[config.mk]
export PLATFORM = asap7
export DESIGN_NAME = wb_trace_fifo_flat
export DESIGN_NICKNAME = d
export VERILOG_FILES = /design/src/rtl/wb_trace_fifo_if.sv /design/src/rtl/wb_trace_fifo.sv /design/src/flat_wrapper.sv
export SDC_FILE = /design/constraint.sdc
export NUM_CORES = 1
export LEC_CHECK = 0
export BUFFER_PORTS_ARGS = -buffer_cell BUFx2_ASAP7_75t_R
export CORE_ASPECT_RATIO = 1.2
export CORE_MARGIN = 1
export CORE_UTILIZATION = 45
export CORNER = BC
export CTS_BUF_LIST = BUFx2_ASAP7_75t_R BUFx4_ASAP7_75t_R BUFx8_ASAP7_75t_R
export DETAILED_ROUTE_END_ITERATION = 10
export SETUP_SLACK_MARGIN = 10.0
export SYNTH_ARGS = -nofsm -noshare
export SYNTH_HDL_FRONTEND = slang
export SYNTH_SLANG_ARGS = --single-unit
export TNS_END_PERCENT = 20
[constraint.sdc]
# times in ps, capacitances in fF
create_clock -name clk -period 400 [get_ports clk]
set_input_delay 40 -clock clk [delete_from_list [all_inputs] [get_ports clk]]
set_output_delay 40 -clock clk [all_outputs]
set_load 2 [all_outputs]
[src/rtl/wb_trace_fifo_if.sv]
// Write-back capture stream in, trace handshake and status out.
interface wb_trace_fifo_if #(
  parameter int unsigned CW = 4
);
  logic          wb_en;
  logic [31:0]   wb_pc;
  logic [4:0]    wb_addr;
  logic [31:0]   wb_data;
  logic          clr;
  logic          trace_valid;
  logic          trace_ready;
  logic [31:0]   trace_pc;
  logic [4:0]    trace_addr;
  logic [31:0]   trace_data;
  logic [CW-1:0] count;
  logic          overflow;
  logic [15:0]   drop_cnt;

  // Core/checker side: drives retiring writes and consumes the trace.
  modport master (
    output wb_en, wb_pc, wb_addr, wb_data, clr, trace_ready,
    input  trace_valid, trace_pc, trace_addr, trace_data, count, overflow, drop_cnt
  );

  // Trace buffer side.
  modport slave (
    input  wb_en, wb_pc, wb_addr, wb_data, clr, trace_ready,
    output trace_valid, trace_pc, trace_addr, trace_data, count, overflow, drop_cnt
  );
endinterface

[src/rtl/wb_trace_fifo.sv]
// Show-ahead trace FIFO for retired register-file writes, with drop accounting.
module wb_trace_fifo #(
  parameter int unsigned DEPTH = 8,
  parameter int unsigned CW    = 4
) (
  input  logic           clk,
  input  logic           reset,
  wb_trace_fifo_if.slave bus
);
  localparam int unsigned AW = (DEPTH > 1) ? $clog2(DEPTH) : 1;

  typedef struct packed {
    logic [31:0] pc;
    logic [4:0]  addr;
    logic [31:0] data;
  } entry_t;

  entry_t        mem_q [DEPTH];
  logic [AW-1:0] wr_ptr_q, wr_ptr_d;
  logic [AW-1:0] rd_ptr_q, rd_ptr_d;
  logic [CW-1:0] count_q, count_d;
  logic          overflow_q, overflow_d;
  logic [15:0]   drop_cnt_q, drop_cnt_d;
  logic          valid_q, valid_d;
  entry_t        head_q, head_d;

  logic   capture_c, pop_c, full_c, push_c, drop_c;
  entry_t in_entry_c;

  // Event qualification; clr suppresses both push and drop accounting.
  assign in_entry_c = {bus.wb_pc, bus.wb_addr, bus.wb_data};
  assign capture_c  = bus.wb_en && (bus.wb_addr != 5'd0);
  assign pop_c      = valid_q && bus.trace_ready;
  assign full_c     = (count_q == CW'(DEPTH));
  assign push_c     = !bus.clr && capture_c && (!full_c || pop_c);
  assign drop_c     = !bus.clr && capture_c && full_c && !pop_c;

  // Next-state for pointers, occupancy, drop status and the registered head.
  always_comb begin
    wr_ptr_d   = wr_ptr_q;
    rd_ptr_d   = rd_ptr_q;
    count_d    = count_q;
    overflow_d = overflow_q;
    drop_cnt_d = drop_cnt_q;
    valid_d    = 1'b0;
    head_d     = '0;
    if (bus.clr) begin
      wr_ptr_d   = '0;
      rd_ptr_d   = '0;
      count_d    = '0;
      overflow_d = 1'b0;
      drop_cnt_d = '0;
    end else begin
      if (push_c) wr_ptr_d = wr_ptr_q + AW'(1);
      if (pop_c)  rd_ptr_d = rd_ptr_q + AW'(1);
      case ({push_c, pop_c})
        2'b10:   count_d = count_q + CW'(1);
        2'b01:   count_d = count_q - CW'(1);
        default: count_d = count_q;
      endcase
      if (drop_c) begin
        overflow_d = 1'b1;
        if (drop_cnt_q != 16'hFFFF) drop_cnt_d = drop_cnt_q + 16'd1;
      end
      // Head register mirrors the entry at the new read pointer; when that slot
      // is being written this edge, take the incoming event directly.
      if (count_d != '0) begin
        valid_d = 1'b1;
        head_d  = (push_c && (wr_ptr_q == rd_ptr_d)) ? in_entry_c : mem_q[rd_ptr_d];
      end
    end
  end

  // Control and output registers.
  always_ff @(posedge clk or negedge reset) begin
    if (!reset) begin
      wr_ptr_q   <= '0;
      rd_ptr_q   <= '0;
      count_q    <= '0;
      overflow_q <= 1'b0;
      drop_cnt_q <= '0;
      valid_q    <= 1'b0;
      head_q     <= '0;
    end else begin
      wr_ptr_q   <= wr_ptr_d;
      rd_ptr_q   <= rd_ptr_d;
      count_q    <= count_d;
      overflow_q <= overflow_d;
      drop_cnt_q <= drop_cnt_d;
      valid_q    <= valid_d;
      head_q     <= head_d;
    end
  end

  // Entry storage; contents are don't-care until written.
  always_ff @(posedge clk) begin
    if (push_c) mem_q[wr_ptr_q] <= in_entry_c;
  end

  assign bus.trace_valid = valid_q;
  assign bus.trace_pc    = head_q.pc;
  assign bus.trace_addr  = head_q.addr;
  assign bus.trace_data  = head_q.data;
  assign bus.count       = count_q;
  assign bus.overflow    = overflow_q;
  assign bus.drop_cnt    = drop_cnt_q;
endmodule

[src/flat_wrapper.sv]
// flat-port wrapper written by rule: the top's interface ports become plain ports
module wb_trace_fifo_flat 
#(
  parameter int unsigned DEPTH = 8,
  parameter int unsigned CW    = 4
)
  (clk, reset, bus_wb_en, bus_wb_pc, bus_wb_addr, bus_wb_data, bus_clr, bus_trace_ready, bus_trace_valid, bus_trace_pc, bus_trace_addr, bus_trace_data, bus_count, bus_overflow, bus_drop_cnt);
  wb_trace_fifo_if #(.CW(CW)) bus_i ();
  input  logic clk;
  input  logic reset;
  input wire logic [$bits(bus_i.wb_en)-1:0] bus_wb_en;
  input wire logic [$bits(bus_i.wb_pc)-1:0] bus_wb_pc;
  input wire logic [$bits(bus_i.wb_addr)-1:0] bus_wb_addr;
  input wire logic [$bits(bus_i.wb_data)-1:0] bus_wb_data;
  input wire logic [$bits(bus_i.clr)-1:0] bus_clr;
  input wire logic [$bits(bus_i.trace_ready)-1:0] bus_trace_ready;
  output wire logic [$bits(bus_i.trace_valid)-1:0] bus_trace_valid;
  output wire logic [$bits(bus_i.trace_pc)-1:0] bus_trace_pc;
  output wire logic [$bits(bus_i.trace_addr)-1:0] bus_trace_addr;
  output wire logic [$bits(bus_i.trace_data)-1:0] bus_trace_data;
  output wire logic [$bits(bus_i.count)-1:0] bus_count;
  output wire logic [$bits(bus_i.overflow)-1:0] bus_overflow;
  output wire logic [$bits(bus_i.drop_cnt)-1:0] bus_drop_cnt;
  assign bus_i.wb_en = bus_wb_en;
  assign bus_i.wb_pc = bus_wb_pc;
  assign bus_i.wb_addr = bus_wb_addr;
  assign bus_i.wb_data = bus_wb_data;
  assign bus_i.clr = bus_clr;
  assign bus_i.trace_ready = bus_trace_ready;
  assign bus_trace_valid = bus_i.trace_valid;
  assign bus_trace_pc = bus_i.trace_pc;
  assign bus_trace_addr = bus_i.trace_addr;
  assign bus_trace_data = bus_i.trace_data;
  assign bus_count = bus_i.count;
  assign bus_overflow = bus_i.overflow;
  assign bus_drop_cnt = bus_i.drop_cnt;
  wb_trace_fifo #(.DEPTH(DEPTH), .CW(CW)) u_core (.clk(clk), .reset(reset), .bus(bus_i));
endmodule
### Word-level counts from Yosys, hierarchy flattened

Memories as Yosys holds them, arrays and structs flattened.
Cells that the tools add are included.

| cells by class | value |
|---|---|
| add/subtract/negate cells | 5 |
| equal/unequal tests | 5 |
| reductions and logical operators | 17 |
| muxes and demuxes | 20 |

Operators with widths:

| kind | count |
|---|---|
| two-way mux 69 bit | 3 |
| two-way mux 16 bit | 3 |
| adder 16 x 1 -> 16 bit, second input constant | 1 |
| != test 16 bit, second input constant | 1 |
| two-way mux 3 bit | 5 |
| two-way mux 4 bit | 2 |
| case mux 4 bit (2 select lines) | 1 |
| logical AND 1 bit | 7 |
| adder 3 x 1 -> 3 bit, second input constant | 2 |
| two-way mux 1 bit | 6 |
| nonzero test 2 bit | 3 |
| nonzero test 5 bit | 1 |
| adder 4 x 1 -> 4 bit, second input constant | 1 |
| equality test 4 bit, second input constant | 1 |
| nonzero test 4 bit | 1 |
| subtractor 4 x 1 -> 4 bit, second input constant | 1 |
| equality test 3 bit | 1 |
| zero test 1 bit | 3 |
| equality test 2 x 1 -> 1 bit, second input constant | 1 |
| equality test 2 bit, second input constant | 1 |
| AND reduction 2 bit | 1 |
| logical OR 1 bit | 1 |

| word-level totals | value |
|---|---|
| flip-flop bits (word level) | 97 |
| logic and storage cells | 57 |
| output and inout bits | 91 |
| memories kept | 1 |
| bits of input ports | 74 |
| bits in writable memories | 552 |

Memory list:

| memory | depth | width | read ports | clocked after memory_dff | write ports | RTL line | RTL |
|---|---|---|---|---|---|---|---|
| u_core.mem_q | 8 | 69 | 1 | 0 | 1 | wb_trace_fifo.sv:18 | `entry_t mem_q [DEPTH];` |

### Logic depth before layout (Yosys ltp)

Gate-level depths: netlist (run 1).

| logic depth | value |
|---|---|
| word-level depth | 10 |
| mapped depth | 15 |
| mapped depth without buffers | 12 |

### Least setup slack after synthesis (run 1)

Ideal clock, no wire load.

| timing path | value |
|---|---|
| path kind | input-to-reg |
| from | input port bus_wb_addr[3] |
| to | register u_core.head_q, in the netlist u_core.bus.trace_pc[22] |
| buffers on the path | 3 |
| setup slack | 98.3 ps |
| stages | 14 |
| required time | 393.9 ps |
| setup time | 6.1 ps |
| arrival time | 295.6 ps |
| cell sequence | BUFx4f -> OR5x1 -> AND3x2 -> NOR2x1 -> INVx1 -> FAx1 -> INVx1 -> AOI221x1 -> AO221x1 -> AND2x2 -> AND4x2 -> BUFx12f -> BUFx12f -> AOI21x1 |

RTL lines:

| element | RTL line | RTL |
|---|---|---|
| start, declared | flat_wrapper.sv:13 | `input wire logic [$bits(bus_i.wb_addr)-1:0] bus_wb_addr;` |
| end signal, assigned | wb_trace_fifo.sv:83 | `head_q <= '0;` |
| end signal, assigned | wb_trace_fifo.sv:91 | `head_q <= head_d;` |
| end, declared | wb_trace_fifo.sv:25 | `entry_t head_q, head_d;` |

==> results of run 1 <==
-- what timing repair did --
action / 4_1_cts / 5_1_grt
resized for setup: 0 / 0
hold endpoints to repair: 597 / 0
hold buffers: 89 / 0
-- Yosys cell counts, types with 2 or more instances --
library cell  instances
AND2x2                5
AND3x1              290
AND4x1                5
AND4x2                2
AO211x2               2
AO21x1              708
AOI21x1              70
BUFx12f               8
BUFx2               288
BUFx3                41
BUFx4f               10
BUFx6f               25
DFFASRHQNx1          97
DFFHQNx1            552
INVx1               107
INVx2                 2
NAND2x1              78
NOR2x1              566
OA211x2             141
OA21x2              153
OAI21x1               4
OR2x2                 4
OR3x1               220
OR4x1                 7
OR5x1                 5
XNOR2x2               8
-- through the flow --
stage / utilization [%] / hold WS (ps) / worst slack (ps) / cell area, sq um / total power [mW]
floorplan: - / 23.10 / 98.32 / 449.0 / 6.874
global placement: 45.98 / 38.50 / 21.61 / 452.1 / 7.259
detailed placement: 45.98 / 38.79 / 23.16 / 452.1 / 7.293
CTS: 48.67 / 0.04514 / 80.27 / 478.5 / 9.370
global route: 48.67 / 0.7673 / 54.51 / 478.5 / 9.625
finish: 48.67 / 6.581 / 48.14 / 478.5 / 9.354
-- cell families after synthesis --
| group | count (synthesis) | share of synthesized area [%] |
|---|---|---|
| buf+inv | 482 | 8.178 |
| other cells | 1 | 0.009833 |
| xor+xnor | 10 | 0.3638 |
| compound gates | 1083 | 23.36 |
| simple gates | 1189 | 23.60 |
| fa+ha+maj | 1 | 0.04589 |
| flops | 649 | 44.45 |
-- cells in the final DEF (no fill, tap or decap), drive strengths merged --
cell type,count
DFFASRHQN,97
AO221,1
AND4,7
AND2,6
BUF,485
DFFHQN,552
NOR2,566
OR2,4
OR3,220
NAND2,78
OR5,5
AOI221,1
NOR3,1
OAI21,4
AO21,708
INV,119
NAND3,2
AND5,1
OA211,141
AOI21,70
XOR2,1
FA,1
AOI211,1
AO211,2
OAI22,1
OA21,153
TIEHI,97
AO22,1
AND3,292
XNOR2,9
OR4,7
-- registers in the layout, indices dropped and copies added (netlist names) --
signal / flops
u_core.mem_q: 552
u_core.bus.trace_data: 32
u_core.bus.trace_pc: 32
u_core.bus.drop_cnt: 16
u_core.bus.trace_addr: 5
u_core.bus.count: 4
u_core.rd_ptr_q: 3
u_core.wr_ptr_q: 3
u_core.bus.overflow: 1
u_core.bus.trace_valid: 1
-- worst max-delay path: stages, from the launching register on --
cell         delay, ps
DFFASRHQNx1         52
BUFx3               24
OR3x4               40
BUFx6f              26
AND3x1              35
OR3x1               20
OA211x2             26
OR3x1               22
AOI21x1              9
-- layout make-up --
| type | count | area [sq um] |
|---|---|---|
| Tie cell | 97 | 4.243 |
| Tap cell | 318 | 9.273 |
| Clock inverter | 9 | 0.5978 |
| Sequential cell | 649 | 197.7 |
| Multi-Input combinational cell | 2283 | 211.3 |
| Fill cell | 4963 | 504.7 |
| Timing Repair Buffer | 357 | 31.10 |
| Clock buffer | 128 | 19.36 |
| Inverter | 110 | 4.884 |
-- metal layers --
layer  vias up  wire (microns)  GRT usage (%)
M1       11830               -              -
M2       17520            4098          26.22
M3        1878            5497          24.71
M4         233             943          2.046
M5           0             254          2.256
M6           0               0              0
M7           -               0              0
-- where the power goes --
part           switching [mW]  internal [mW]
Sequential              0.387           3.39
Combinational            1.62           1.85
Clock                   0.896           1.21
-- worst paths after layout --
path / start / endpoint / cells after the start
setup / recovery: u_core.bus.trace_valid$_DFF_PN0_ / u_core.bus.trace_pc[5]$_DFF_PN0_ / 8
hold / removal: bus_wb_data[16] / u_core.mem_q[6][16]$_DFFE_PP_ / 3
setup reg to reg: u_core.bus.trace_valid$_DFF_PN0_ / u_core.bus.trace_pc[5]$_DFF_PN0_ / 8
hold reg to reg: u_core.bus.overflow$_DFFE_PN0P_ / u_core.bus.overflow$_DFFE_PN0P_ / 1
max in group asynchronous: reset / u_core.bus.trace_data[28]$_DFF_PN0_ / 3
min in group asynchronous: reset / u_core.bus.drop_cnt[3]$_DFFE_PN0P_ / 2
==> out/summary.txt, run 1 <==
Vert. Die Dim -> 36.44 microns
Synth top area cells -> DFFHQNx1, AO21x1, NOR2x1
Worst relative slew slack -> 19.46%
Status -> finished clean
Share of layout cells above drive strength 1 -> 22.82%
Die area -> 1119 sq um
Row count -> 127
Worst setup EP type -> register
Seq/Total Area, Yosys -> 44.45%
Total Wirelength -> 10790 microns
Port Buffers -> 164
CTS max path bufs -> 3
Final Hold Fails -> 0
Synthesized netlist cell count -> 3415
Final setup violation count -> 0
Cell Area, Synth -> 444.8 sq um
ANT nets after route -> 0
Synth area leader -> DFFHQNx1
Worst-Margin Slew -> 257.7 ps
P_leak -> 301.6 nW
Crit path required time -> 453 ps
Tcrit/Tclk final -> 87.96%
Die W -> 30.70 microns
Unrepaired setup endpoints after global routing -> no
Root buf cell -> BUFx8
Arrival @ worst endpoint -> 405 ps
IO Pins -> 165
First drt pass iteration count -> 4
DR vias/cell -> 7.962
Cts bufs inserted -> 77
Nets -> 3650
Min Tclk post-route -> 351.9 ps
Pin count of the biggest net entering global routing -> 135
VDD IR max -> 5497 uV
Worst Setup Start Kind -> register
Number of setup buffers added after CTS -> 0
Critical path class -> reg -> reg
Starting Density -> 45.24%
Placed insts -> 3725
Routed via count -> 31460
H-tree depth -> 3
Global-route wire length before repair -> 16190 microns
DP HPWL -> 6320 microns
PwrDens -> 19550 nW/um^2
Min-delay worst type -> in -> reg
Synthesis Warnings -> 1
Max cap viols -> 0
DRC viols -> 0
Core area -> 983.2 sq um
Synth-to-Final Area Change -> 7.574%
Insertion delay to the later sink of the worst-skew pair -> 70 ps
Synthesis-stage register bit count -> 649
Vias in the first global route -> 29110
Setup tns final -> 0 ps
Syn Area/Cell -> 0.1303 sq um
Post-synth ARST share -> 14.95%
GPL Wtd Cong -> 0.5617
Final Max Tran Viols -> 0
FF-to-FF setup slack -> 48 ps
Gr ovfl total -> 0
Final clock skew -> 4.713 ps
TritonCTS clock tree -> built
Reg clk slew, reported paths -> 12 ps
Clock sinks -> 649
Drt wl/cell -> 2.732 microns
Post-route insts no fill -> 3951
Diode count -> 0
Drt initial violations -> 738
Area share of the largest cell type after synthesis -> 36.18%
Total global-route track usage -> 11.41%
Most used flip-flop cell after synthesis -> DFFHQNx1
Crit-path max FO -> 134
Distinct cells, synth -> 43
Peak Freq -> 2.842 GHz
Note: power is estimated with default switching activity, not from simulation.
==> run 2: changes to the inputs <==
ABC_AREA = 1   (was unset)
CORE_UTILIZATION = 46   (was 45)
==> out/summary.txt, run 2 <==
Status -> finished clean (unchanged)
Reg clk slew, reported paths -> 11 ps (was 12 ps)
Worst-Margin Slew -> 193.4 ps (was 257.7 ps)
Final Max Tran Viols -> 0 (unchanged)
Final Hold Fails -> 0 (unchanged)
Synthesized netlist cell count -> 3898 (was 3415)
Peak Freq -> 3.160 GHz (was 2.842 GHz)
Synth-to-Final Area Change -> 9.079% (was 7.574%)
Most used flip-flop cell after synthesis -> DFFHQNx1 (unchanged)
ANT nets after route -> 0 (unchanged)
Power, Total -> 8.134 mW (was 9.354 mW)
TritonCTS clock tree -> built (unchanged)
Starting Density -> 46.25% (was 45.24%)
P_leak -> 304.5 nW (was 301.6 nW)
Worst relative slew slack -> 39.55% (was 19.46%)
Gr ovfl total -> 0 (unchanged)
Final clock skew -> 4.412 ps (was 4.713 ps)
Commonest non-fill, non-tap cells in the layout -> AO21x1, NOR2x1, INVx1 (was AO21x1, NOR2x1, DFFHQNx1)
Setup tns final -> 0 ps (unchanged)
Diode count -> 0 (unchanged)
First drt pass iteration count -> 4 (unchanged)
Max cap viols -> 0 (unchanged)
VDD IR max -> 3962 uV (was 5497 uV)
Routed via count -> 31460 (about the same)
Area share of the largest cell type after synthesis -> 33.82% (was 36.18%)
Most frequent CP cell -> AOI21x1 (was OR3x1)
Worst path slowest cell -> XOR2x2 (was DFFASRHQNx1)
Cts bufs inserted -> 77 (unchanged)
Synth top cells by count -> AO21x1, NOR2x1, INVx1, DFFHQNx1, NAND2x1 (was AO21x1, NOR2x1, DFFHQNx1, AND3x1, BUFx2)
Arrival @ worst endpoint -> 371 ps (was 405 ps)
Die area -> 1168 sq um (was 1119 sq um)
Row count -> 130 (was 127)
Finished Core Util -> 50.45% (was 48.67%)
Crit path required time -> 454 ps (was 453 ps)
Pin count of the biggest net entering global routing -> 80 (was 135)
Die W -> 31.37 microns (was 30.70 microns)
Critical path class -> reg -> reg (unchanged)
Unrepaired setup endpoints after global routing -> no (unchanged)
Share of layout cells above drive strength 1 -> 15.91% (was 22.82%)
Pre-CTS WS -> 62.81 ps (was 23.16 ps)
Tcrit/Tclk final -> 79.13% (was 87.96%)
Leading cell type in the layout, fill and taps excluded -> AO21x1 (unchanged)
Synthesis-stage register bit count -> 649 (unchanged)
Clock sinks -> 649 (unchanged)
GPL Wtd Cong -> 0.5411 (was 0.5617)
Max reg flops -> 552 (unchanged)
Total Wirelength -> 9965 microns (was 10790 microns)
Number of setup buffers added after CTS -> 0 (unchanged)
Global-route wire length before repair -> 15300 microns (was 16190 microns)
Crit path cell chain -> INVx2 -> NAND2x2 -> XOR2x2 -> BUFx6f -> NOR2x1 -> AOI211x1 -> OAI21x1 -> NAND2x1 -> AOI21x1 -> AOI21x1 (was BUFx3 -> OR3x4 -> BUFx6f -> AND3x1 -> OR3x1 -> OA211x2 -> OR3x1 -> AOI21x1)
Worst setup EP type -> register (unchanged)
Final WS setup -> 83.50 ps (was 48.14 ps)
CTS max path bufs -> 3 (unchanged)
DP HPWL -> 6163 microns (was 6320 microns)
Synth top area cells -> DFFHQNx1, AO21x1, NOR2x1 (unchanged)
Crit-path max FO -> 46 (was 134)
Synth area leader -> DFFHQNx1 (unchanged)
PwrDens -> 15670 nW/um^2 (was 19550 nW/um^2)
Vias in the first global route -> 28130 (was 29110)
Vert. Die Dim -> 37.24 microns (was 36.44 microns)
Top reg by flops -> u_core.mem_q (unchanged)
Seq/Total Area, Yosys -> 41.54% (was 44.45%)
Core area -> 1029 sq um (was 983.2 sq um)
Syn Area/Cell -> 0.1221 sq um (was 0.1303 sq um)
Nets -> 4226 (was 3650)
IO Pins -> 165 (unchanged)
Root buf cell -> BUFx8 (unchanged)
Final setup violation count -> 0 (unchanged)
Min-delay worst type -> in -> reg (unchanged)
DR vias/cell -> 6.936 (was 7.962)
Most common cell in the netlist -> AO21x1 (unchanged)
H-tree depth -> 3 (unchanged)
Insertion delay to the later sink of the worst-skew pair -> 71 ps (was 70 ps)
Cell Area, Synth -> 476.0 sq um (was 444.8 sq um)
Critical path's largest stage delay -> 57 ps (was 52 ps)
Distinct cells, synth -> 29 (was 43)
DRC viols -> 0 (unchanged)
Drt wl/cell -> 2.197 microns (was 2.732 microns)
Worst Setup Start Kind -> register (unchanged)
Min Tclk post-route -> 316.5 ps (was 351.9 ps)
Drt initial violations -> 608 (was 738)
Total global-route track usage -> 10.19% (was 11.41%)
Synthesis Warnings -> 1 (unchanged)
Port Buffers -> 164 (unchanged)
Post-synth ARST share -> 14.95% (unchanged)
[run 2: changes by cell type after synthesis, moves of 76 or more]
cell | before | now
NAND2x1 | 78 | 532
OA211x2 | 141 | 0
AOI21x1 | 70 | 146
OR3x1 | 220 | 2
AOI211x1 | 1 | 128
NOR2x1 | 566 | 647
AND3x1 | 290 | 13
INVx1 | 107 | 594
OAI21x1 | 4 | 81
[run 2: metrics by stage]
stage	cell area, sq um	cells	hold slack [ps]
2_1_floorplan	480.2	3994	23.10
3_3_place_gp	494.0	4331	45.99
3_5_place_dp	494.0	4331	46.02
4_1_cts	519.2	4536	0.2448
5_1_grt	519.2	4536	1.352
6_report	519.2	4536	7.906
[run 2: final cells by class]
type | count | area (sq um)
Clock buffer | 124 | 19.41
Clock inverter | 14 | 0.8748
Fill cell | 5779 | 510.0
Inverter | 600 | 26.36
Multi-Input combinational cell | 2389 | 232.5
Sequential cell | 649 | 197.7
Tap cell | 326 | 9.506
Tie cell | 97 | 4.243
Timing Repair Buffer | 337 | 28.62
[run 2: kinds of logic after synthesis]
| family | after synthesis | share of synthesized area, % |
|---|---|---|
| DFF | 649 | 41.54 |
| and+or+nand+nor | 1238 | 23.23 |
| adders and majority gates | 1 | 0.04288 |
| AOI/OAI and AO/OA | 1139 | 25.08 |
| other | 1 | 0.009189 |
| xor gates and xnor gates | 11 | 0.3768 |
| buffers and inverters | 859 | 9.722 |
[run 2: path summary, 6_finish.rpt]
| check | startpoint | endpoint | slack (ps) | depth (start not counted) |
|---|---|---|---|---|
| min | bus_wb_data[0] | u_core.mem_q[7][0]$_DFFE_PP_ | 8 | 3 |
| min in group asynchronous | reset | u_core.bus.trace_pc[9]$_DFF_PN0_ | 8 | 3 |
| max in group asynchronous | reset | u_core.bus.drop_cnt[1]$_DFFE_PN0P_ | 301 | 4 |
| min reg2reg | u_core.mem_q[5][26]$_DFFE_PP_ | u_core.mem_q[5][26]$_DFFE_PP_ | 47 | 2 |
| max reg2reg | u_core.bus.trace_valid$_DFF_PN0_ | u_core.bus.trace_data[19]$_DFF_PN0_ | 83 | 10 |
| max | u_core.bus.trace_valid$_DFF_PN0_ | u_core.bus.trace_data[19]$_DFF_PN0_ | 83 | 10 |
[run 2: layer usage]
layer  global-route usage (%)  share of wire, %  routed length [microns]
M6                          0                 0                        0
M7                          0                 0                        0
M3                      20.41                48                     4744
M2                      25.67                44                     4400
M5                      1.600               1.8                      178
M4                      1.980               6.5                      643
[run 2: worst max-delay path, delay by kind of cell (launching register included)]
family          cells  cell delay (ps)
flops               1               54
simple gates        3               48
xor+xnor            1               57
compound gates      4               48
buf+inv             2               52
[run 2: power by group]
part | internal, mW | switching (mW)
sequential | 2.96 | 0.155
combinational | 1.08 | 1.81
clock | 1.22 | 0.908
[run 2: repair_timing]
action,4_1_cts,5_1_grt
gates resized for setup,0,0
hold buffers,67,0
endpoints found under the hold margin,157,0
